--- src/rtl/inv_shift_sub_key_dec_pkg.sv ---
// Shared definitions for the AES decryption round stage: FSM encoding, widths
// and the FIPS-197 inverse S-box table with its byte-lookup helpers.
package inv_shift_sub_key_dec_pkg;

  localparam int BYTE_W  = 8;
  localparam int COL_W   = 32;
  localparam int STATE_W = 128;

  typedef enum logic [1:0] {
    IDLE = 2'd0,
    BUSY = 2'd1,
    DONE = 2'd2
  } decState_e;

  // Entry n occupies bits [8*(255-n) +: 8], so 0x52 (InvSbox(0x00)) is the MSB.
  localparam logic [2047:0] INV_SBOX_TBL = {
    128'h52096ad53036a538bf40a39e81f3d7fb,
    128'h7ce339829b2fff87348e4344c4dee9cb,
    128'h547b9432a6c2233dee4c950b42fac34e,
    128'h082ea16628d924b2765ba2496d8bd125,
    128'h72f8f66486689816d4a45ccc5d65b692,
    128'h6c704850fdedb9da5e154657a78d9d84,
    128'h90d8ab008cbcd30af7e45805b8b34506,
    128'hd02c1e8fca3f0f02c1afbd0301138a6b,
    128'h3a9111414f67dcea97f2cfcef0b4e673,
    128'h96ac7422e7ad3585e2f937e81c75df6e,
    128'h47f11a711d29c5896fb7620eaa18be1b,
    128'hfc563e4bc6d279209adbc0fe78cd5af4,
    128'h1fdda8338807c731b11210592780ec5f,
    128'h60517fa919b54a0d2de57a9f93c99cef,
    128'ha0e03b4dae2af5b0c8ebbb3c83539961,
    128'h172b047eba77d626e169146355210c7d
  };

  function automatic logic [BYTE_W-1:0] invSboxLookup(input logic [BYTE_W-1:0] b);
    logic [10:0] lo;
    lo = {~b, 3'b000};
    return INV_SBOX_TBL[lo +: BYTE_W];
  endfunction

  // Byte k of a state lives at bits [127-8k -: 8], i.e. low bit 8*(15-k).
  function automatic logic [BYTE_W-1:0] stateByte(input logic [STATE_W-1:0] s,
                                                  input logic [3:0] k);
    logic [6:0] lo;
    lo = {~k, 3'b000};
    return s[lo +: BYTE_W];
  endfunction

endpackage

--- src/rtl/inv_shift_sub_key_dec_sbox.sv ---
// Combinational FIPS-197 inverse S-box for a single byte.
module aes_inv_sbox
  import inv_shift_sub_key_dec_pkg::*;
(
  input  logic [BYTE_W-1:0] byte_i,
  output logic [BYTE_W-1:0] byte_o
);

  assign byte_o = invSboxLookup(byte_i);

endmodule

--- src/rtl/inv_shift_sub_key_dec.sv ---
// Iterative InvShiftRows + InvSubBytes + AddRoundKey stage: four shared
// inverse S-boxes produce one output column per cycle, written in place.
module inv_shift_sub_key_dec
  import inv_shift_sub_key_dec_pkg::*;
(
  input  logic               clk,
  input  logic               rst_n,
  input  logic               i_Valid,
  output logic               o_Ready,
  input  logic [STATE_W-1:0] i_Din,
  input  logic [STATE_W-1:0] i_Key,
  output logic               o_Valid,
  input  logic               i_Ready,
  output logic [STATE_W-1:0] o_Dout
);

  decState_e          state_q;
  logic [1:0]         col_q;
  logic [STATE_W-1:0] st_q;
  logic [STATE_W-1:0] key_q;
  logic [STATE_W-1:0] dout_q;
  logic [STATE_W-1:0] dout_d;
  logic [BYTE_W-1:0]  sboxIn  [4];
  logic [BYTE_W-1:0]  sboxOut [4];
  logic [COL_W-1:0]   colWord;
  logic               accept;

  // Row r of output column col comes from input column (col - r) mod 4.
  always_comb begin
    for (int r = 0; r < 4; r++) begin
      sboxIn[r] = stateByte(st_q, {col_q - 2'(r), 2'(r)});
    end
  end

  for (genvar g = 0; g < 4; g++) begin : gRow
    aes_inv_sbox uSbox (
      .byte_i (sboxIn[g]),
      .byte_o (sboxOut[g])
    );
  end

  always_comb begin
    colWord = {sboxOut[0], sboxOut[1], sboxOut[2], sboxOut[3]}
              ^ key_q[{~col_q, 5'b00000} +: COL_W];
    dout_d  = dout_q;
    dout_d[{~col_q, 5'b00000} +: COL_W] = colWord;
  end

  assign o_Ready = rst_n && ((state_q == IDLE) || ((state_q == DONE) && i_Ready));
  assign accept  = i_Valid && o_Ready;
  assign o_Valid = (state_q == DONE);
  assign o_Dout  = dout_q;

  always_ff @(posedge clk) begin
    if (!rst_n) begin
      state_q <= IDLE;
      col_q   <= 2'd0;
      st_q    <= '0;
      key_q   <= '0;
      dout_q  <= '0;
    end else begin
      case (state_q)
        IDLE: begin
          if (accept) begin
            st_q    <= i_Din;
            key_q   <= i_Key;
            col_q   <= 2'd0;
            state_q <= BUSY;
          end
        end
        BUSY: begin
          dout_q <= dout_d;
          col_q  <= col_q + 2'd1;
          if (col_q == 2'd3) begin
            state_q <= DONE;
          end
        end
        DONE: begin
          if (i_Ready) begin
            if (i_Valid) begin
              st_q    <= i_Din;
              key_q   <= i_Key;
              col_q   <= 2'd0;
              state_q <= BUSY;
            end else begin
              state_q <= IDLE;
            end
          end
        end
        default: state_q <= IDLE;
      endcase
    end
  end

endmodule

--- config.mk ---
export PLATFORM = ihp-sg13g2
export DESIGN_NAME = inv_shift_sub_key_dec
export DESIGN_NICKNAME = d
export VERILOG_FILES = /design/src/rtl/inv_shift_sub_key_dec_pkg.sv /design/src/rtl/inv_shift_sub_key_dec_sbox.sv /design/src/rtl/inv_shift_sub_key_dec.sv
export SDC_FILE = /design/constraint.sdc
export NUM_CORES = 2
export LEC_CHECK = 0
export BUFFER_PORTS_ARGS = -buffer_cell sg13g2_buf_1
export CELL_PAD_IN_SITES_DETAIL_PLACEMENT = 0
export CELL_PAD_IN_SITES_GLOBAL_PLACEMENT = 1
export CORE_MARGIN = 20
export CORE_UTILIZATION = 52
export CTS_BUF_LIST = sg13g2_buf_16
export DETAILED_ROUTE_END_ITERATION = 12
export PLACE_DENSITY = 0.89
export SLEW_MARGIN = 40
export SYNTH_ARGS = -nofsm -noshare
export SYNTH_HDL_FRONTEND = slang
export SYNTH_SLANG_ARGS = --single-unit
--- constraint.sdc ---
create_clock -name clk -period 3.2 [get_ports clk]
set_clock_uncertainty 0.05 [all_clocks]
set_input_delay 0.64 -clock clk [delete_from_list [all_inputs] [get_ports clk]]
set_output_delay 0.64 -clock clk [all_outputs]
set_load 0.01 [all_outputs]
# --- After elaboration in Yosys (flattened, before gate mapping) ---
# Cells that the tools add are included.
classes:
  add_sub_neg: 5
  n_mul: 0
  div_mod_pow: 0
  magnitude_cmp: 0
  n_eq_ne: 7
  n_shift: 11
  muxes: 18
  n_bitwise: 10
  n_reduce_logical: 10
op_table:
  columns: ["op", "count"]
  rows:
  - ["variable part select 2048 x 12 -> 8 bit (first input constant)", 4]
  - ["two-way mux 128 bit", 6]
  - ["case mux 128 bit (2 select lines)", 2]
  - ["variable part select 128 x 8 -> 8 bit", 4]
  - ["bitwise mux 128 bit", 1]
  - ["variable shift 32 x 9 -> 128 bit (first input constant)", 1]
  - ["variable part select 128 x 8 -> 32 bit", 1]
  - ["variable part select 32 x 9 -> 128 bit", 1]
  - ["NOT 8 bit", 4]
  - ["XOR 32 bit", 1]
  - ["NOT 4 bit", 4]
  - ["two-way mux 2 bit", 6]
  - ["case mux 2 bit (3 select lines)", 2]
  - ["negation 7 -> 9 bit", 1]
  - ["AND reduction 4 bit", 2]
  - ["!= test 2 bit (second input constant)", 3]
  - ["== test 2 bit (second input constant)", 2]
  - ["subtractor 2 bit (second input constant)", 2]
  - ["logical AND 1 bit", 3]
  - ["AND reduction 3 bit", 1]
  - ["nonzero test 3 bit", 1]
  - ["adder 2 x 1 -> 2 bit (second input constant)", 1]
  - ["== test 2 x 1 -> 1 bit (second input constant)", 1]
  - ["zero test 2 bit", 1]
  - ["6 further kinds", 6]
word_totals:
  ff_bits: 388
  latch_bits: 0
  mem_bits_rw: 0
  mem_bits_ro: 0
  inputBits: 260
  output_inout_bits: 130
  word_cells: 66
  mem_count: 0

# --- Longest topological paths before layout ---
depth:
  word_depth: 8
  ltp_mapped: 16
  ltp_nobuf: 9

# --- By module ---
# From an unflattened synthesis, not the netlist that was laid out.
unflattened:
  hier_cells: 4223
  hier_area_um2: 61627.5
by_module_without_submodules:
  columns: ["module", "instances", "cells_per_inst", "area_per_inst_um2"]
  rows:
  - ["inv_shift_sub_key_dec", 1, 1731, 34595.1]
  - ["aes_inv_sbox at gRow[1].uSbox ...", 3, 624, 6748.1]
  - ["aes_inv_sbox at gRow[0].uSbox", 1, 620, 6788.3]

# --- Worst setup path after synthesis ---
# No wires, ideal clock.
synth_path:
  path_type: "input to register"
  startpoint: "in rst_n"
  endpoint: "reg st_q[94]"
  setup_time_ns: 0.117
  t_arrival_ns: 1.730
  required_time_ns: 3.033
  slack_ns: 1.302
  path_stages: 9
  path_buffers: 4
  cell_sequence: "buf_2 > inv_1 > o21ai_1 > nand2_1 > buf_1 > buf_1 > buf_1 > mux2_1 > and2_1"
synth_between:
  elab_chain_cells: 4
synth_lines:
  columns: ["element", "line_no", "text"]
  rows:
  - ["from (decl)", "inv_shift_sub_key_dec.sv:7", "input logic rst_n,"]
  - ["logical AND 1 bit", "inv_shift_sub_key_dec.sv:49", "assign o_Ready = rst_n && ((state_q == IDLE) || ((state_q == DONE) && i_Ready));"]
  - ["logical AND 1 bit", "inv_shift_sub_key_dec.sv:50", "assign accept = i_Valid && o_Ready;"]
  - ["!= test 2 bit (no source line)", null, null]
  - ["AND reduction 4 bit (no source line)", null, null]
  - ["to (signal assigned)", "inv_shift_sub_key_dec.sv:65", "st_q <= i_Din;"]
  - ["to (signal assigned)", "inv_shift_sub_key_dec.sv:81", "st_q <= i_Din;"]
  - ["to (decl)", "inv_shift_sub_key_dec.sv:19", "logic [STATE_W-1:0] st_q;"]
# Parallel ways exist; a longest one is shown, timed or not.
# A chain may end at the register's enable or synchronous reset.

# --- Final worst setup path ---
layout_path:
  startpoint: "reg col_q[0]"
  endpoint: "reg dout_q[112] (netlist: o_Dout[112])"
layout_between:
  elab_chain_cells: 8
  word_cells_on_any_way: 26
layout_lines:
  columns: ["element", "line_no", "text"]
  rows:
  - ["from (decl)", "inv_shift_sub_key_dec.sv:18", "logic [1:0] col_q;"]
  - ["from (signal assigned)", "inv_shift_sub_key_dec.sv:73", "col_q <= col_q + 2'd1;"]
  - ["subtractor 2 bit or subtractor 2 x 1 -> 2 bit (tied branches)", "inv_shift_sub_key_dec.sv:31", "sboxIn[r] = stateByte(st_q, {col_q - 2'(r), 2'(r)});"]
  - ["NOT 4 bit", "inv_shift_sub_key_dec_pkg.sv:45", "lo = {~k, 3'b000};"]
  - ["variable part select 128 x 8 -> 8 bit", "inv_shift_sub_key_dec_pkg.sv:46", "return s[lo +: BYTE_W];"]
  - ["NOT 8 bit", "inv_shift_sub_key_dec_pkg.sv:37", "lo = {~b, 3'b000};"]
  - ["variable part select 2048 x 12 -> 8 bit", "inv_shift_sub_key_dec_pkg.sv:38", "return INV_SBOX_TBL[lo +: BYTE_W];"]
  - ["XOR 32 bit", "inv_shift_sub_key_dec.sv:44", "^ key_q[{~col_q, 5'b00000} +: COL_W];"]
  - ["variable part select 32 x 9 -> 128 bit", "inv_shift_sub_key_dec.sv:46", "dout_d[{~col_q, 5'b00000} +: COL_W] = colWord;"]
  - ["bitwise mux 128 bit *", "inv_shift_sub_key_dec.sv:46", null]
  - ["to (signal assigned)", "inv_shift_sub_key_dec.sv:72", "dout_q <= dout_d;"]
  - ["to (decl)", "inv_shift_sub_key_dec.sv:21", "logic [STATE_W-1:0] dout_q;"]
# Every way passes the cells marked *; elsewhere a longest branch is shown, timed or not.

==> impl_metrics.yaml <==
run_status:
  outcome: "completed"
die:
  die-area_um2: 150000
  initial_core_util_pct: 52.5
  fp.dieH_um: 387
  die_w_um: 387
  num_io_pins: 390
  num_tap_cells: 0
  core_um2: 119000
  rows: 91
sta:
  finalWorstPathRequiredPeriod_ns: 3.09
  fmax_mhz: 323
  final-setup-viol-count: 0
  maxSlewViolCount: 0
  setup_tns_ns: 0
  hold_viol: 0
  period_share_pct: 96.7
  rsz0062_at_grt: "false"
  worst_pin_slew_ns: 0.590
  max-slew-margin-rel_pct: 76.5
  drv_fanout: 0
clocking:
  cts.sinks: 388
  cts_root_buf: "buf_16"
  cts_resized: 0
  cts_hold_buf: 0
  cts_buffers: 58
  postCtsSetupBuffers: 0
  htreeDepth: 3
  cts_tree: "done"
  clkLatencyLatePin_ns: 0.30
  clk_pin_slew_ns: 0.03
  clock_path_buffers: 3
worst_setup_path:
  worstPathRequired_ns: 3.30
  cp.arrival_ns: 3.20
  startpoint_type: "flop"
  worstSetupPathType: "flop to flop"
  critPathMaxFanout: 8
  critPathCaptureType: "flop"
synth:
  yosysTopAreaCell: "dfrbpq_1"
  synth_cell_types: 40
  synth_cells: 4233
  ys.flop_type: "dfrbpq_1"
  synth_area_um2: 62700
  syn_area_per_cell_um2: 14.8
  ys_top_cells_by_area: "dfrbpq_1 30%, mux2_1 8.2%, o21ai_1 7.0%, mux4_1 5.5%, a21oi_1 4.9%"
  synth_seq_area_share_pct: 30.3
  synth_top_area_share_pct: 30.3
  ys.warnings.count: 1
  ys_ff_latch: 388
power:
  power_per_cell_area_nw_per_um2: 212
  leakage_nw: 3560
  vdd_ir_drop_max_v: 0.00429
route:
  drtIter0Drc: 4424
  wl_per_cell_um: 36.0
  routed_wl_um: 183000
  drc: 0
  dr_total_vias: 36324
  ant_nets: 0
  vias_per_cell: 7.16
  drt_pre_antenna_iters: 5
global_route:
  grt_pass1_wl_um: 266000
  grt_usage_pct: 15.3
  grt_pass1_vias: 34611
  grt_max_degree: 9
  overflow: 0
  antenna_found_initial: 2
final_layout:
  final_area_um2: 67700
  synthToLayoutAreaGrowth_pct: 8.00
  final_cell_mix: "945 x buf_1, 481 x o21ai_1, 388 x dfrbpq_1, 388 x tiehi, 339 x a21oi_1"
  drive_above_1_share_pct: 3.71
  layout_commonest_cell: "buf_1"
  nets: 5326
  fillerInstances: 6644
job:
  max_cap_viol_count: 0
placed_design:
  dp_hpwl_um: 148000
  gp_congestion: 0.663
  placed_cell_area_um2: 64700
  numPortBuffers: 389
min_path:
  hold_class: "flop to flop"
## synth_stat cells, types with 43 or more instances
| cell | n |
|---|---|
| buf_8 | 122 |
| a21o_1 | 57 |
| buf_4 | 123 |
| nor2_1 | 201 |
| a221oi_1 | 167 |
| nand2_1 | 238 |
| nor4_1 | 46 |
| nand3_1 | 223 |
| a22oi_1 | 143 |
| mux4_1 | 90 |
| nor3_1 | 63 |
| a21oi_1 | 339 |
| or2_1 | 50 |
| nor2b_1 | 84 |
| dfrbpq_1 | 388 |
| buf_1 | 189 |
| buf_2 | 182 |
| nand2b_1 | 100 |
| or3_1 | 43 |
| and2_1 | 317 |
| inv_1 | 112 |
| mux2_1 | 283 |
| o21ai_1 | 481 |
## worst paths after layout
| check | startpoint | to | slack (ns) | depth (start not counted) |
|---|---|---|---|---|
| worst max-delay path | col_q[0] | o_Dout[112] | 0.11 | 12 |
| worst max register to register | col_q[0] | o_Dout[112] | 0.11 | 12 |
| worst min register to register | o_Dout[15] | o_Dout[15] | 0.24 | 2 |
| worst min-delay path | o_Dout[15] | o_Dout[15] | 0.24 | 2 |
## sequential cells by signal (all words and copies together), names as in the netlist
| name | cells |
|---|---|
| o_Dout | 128 |
| key_q | 128 |
| st_q | 128 |
| col_q | 2 |
| state_q | 2 |
## through the flow
step	util (%)	hold slack, ns	instances	power (mW)	setup slack, ns
after floorplan	-	0.240	4620	9.20	1.30
after global placement	54.2	0.226	5003	9.78	0.175
after detailed placement	54.2	0.229	5005	9.78	0.182
after CTS	56.7	0.236	5071	14.3	0.171
after global routing	56.7	0.247	5073	14.7	0.00661
final	56.7	0.237	5074	14.3	0.106
## worst max-delay path, cell delays in order, from the launching register on
cell,delay (ns)
dfrbpq_1,0.27
buf_2,0.21
buf_1,0.25
mux4_1,0.26
buf_1,0.23
buf_1,0.21
nand2b_1,0.21
nor3_1,0.27
a221oi_1,0.12
o21ai_1,0.28
a221oi_1,0.23
xnor2_1,0.23
a21oi_1,0.13
## layer usage
metal | global-route usage [%] | vias up | routed length, um
Metal5 | 0.325 | - | 2760
Metal2 | 34.6 | 16380 | 75700
Metal4 | 1.92 | 333 | 21400
Metal1 | - | 16622 | -
Metal3 | 25.1 | 2989 | 82600
## logic make-up after synthesis
kind of cell,count (synthesis),synth area share (%)
and+or+nand+nor,1493,21.3
AOI/OAI and AO/OA,1188,19.4
buffers and inverters,747,14.3
DFF,388,30.3
muxes,373,13.7
xor gates and xnor gates,43,0.995
other,1,0.0116
## final cells by class
cell class	count	area (um^2)	area share, %
antenna	2	10.9	0.0161
clock buffer	65	2950	4.35
clock inverter	1	10.9	0.0161
inverter	117	646	0.954
multi-input combinational	3097	34700	51.3
sequential	388	19000	28.1
tie	388	2820	4.16
timing repair buffer	1016	7560	11.2
## power breakdown
part	switching, mW	internal, mW	total, mW
Clock	1.54	2.95	4.49
Combinational	1.79	1.11	2.90
Sequential	0.102	6.85	6.95
No activity file was read; power rests on OpenSTA's default activity.
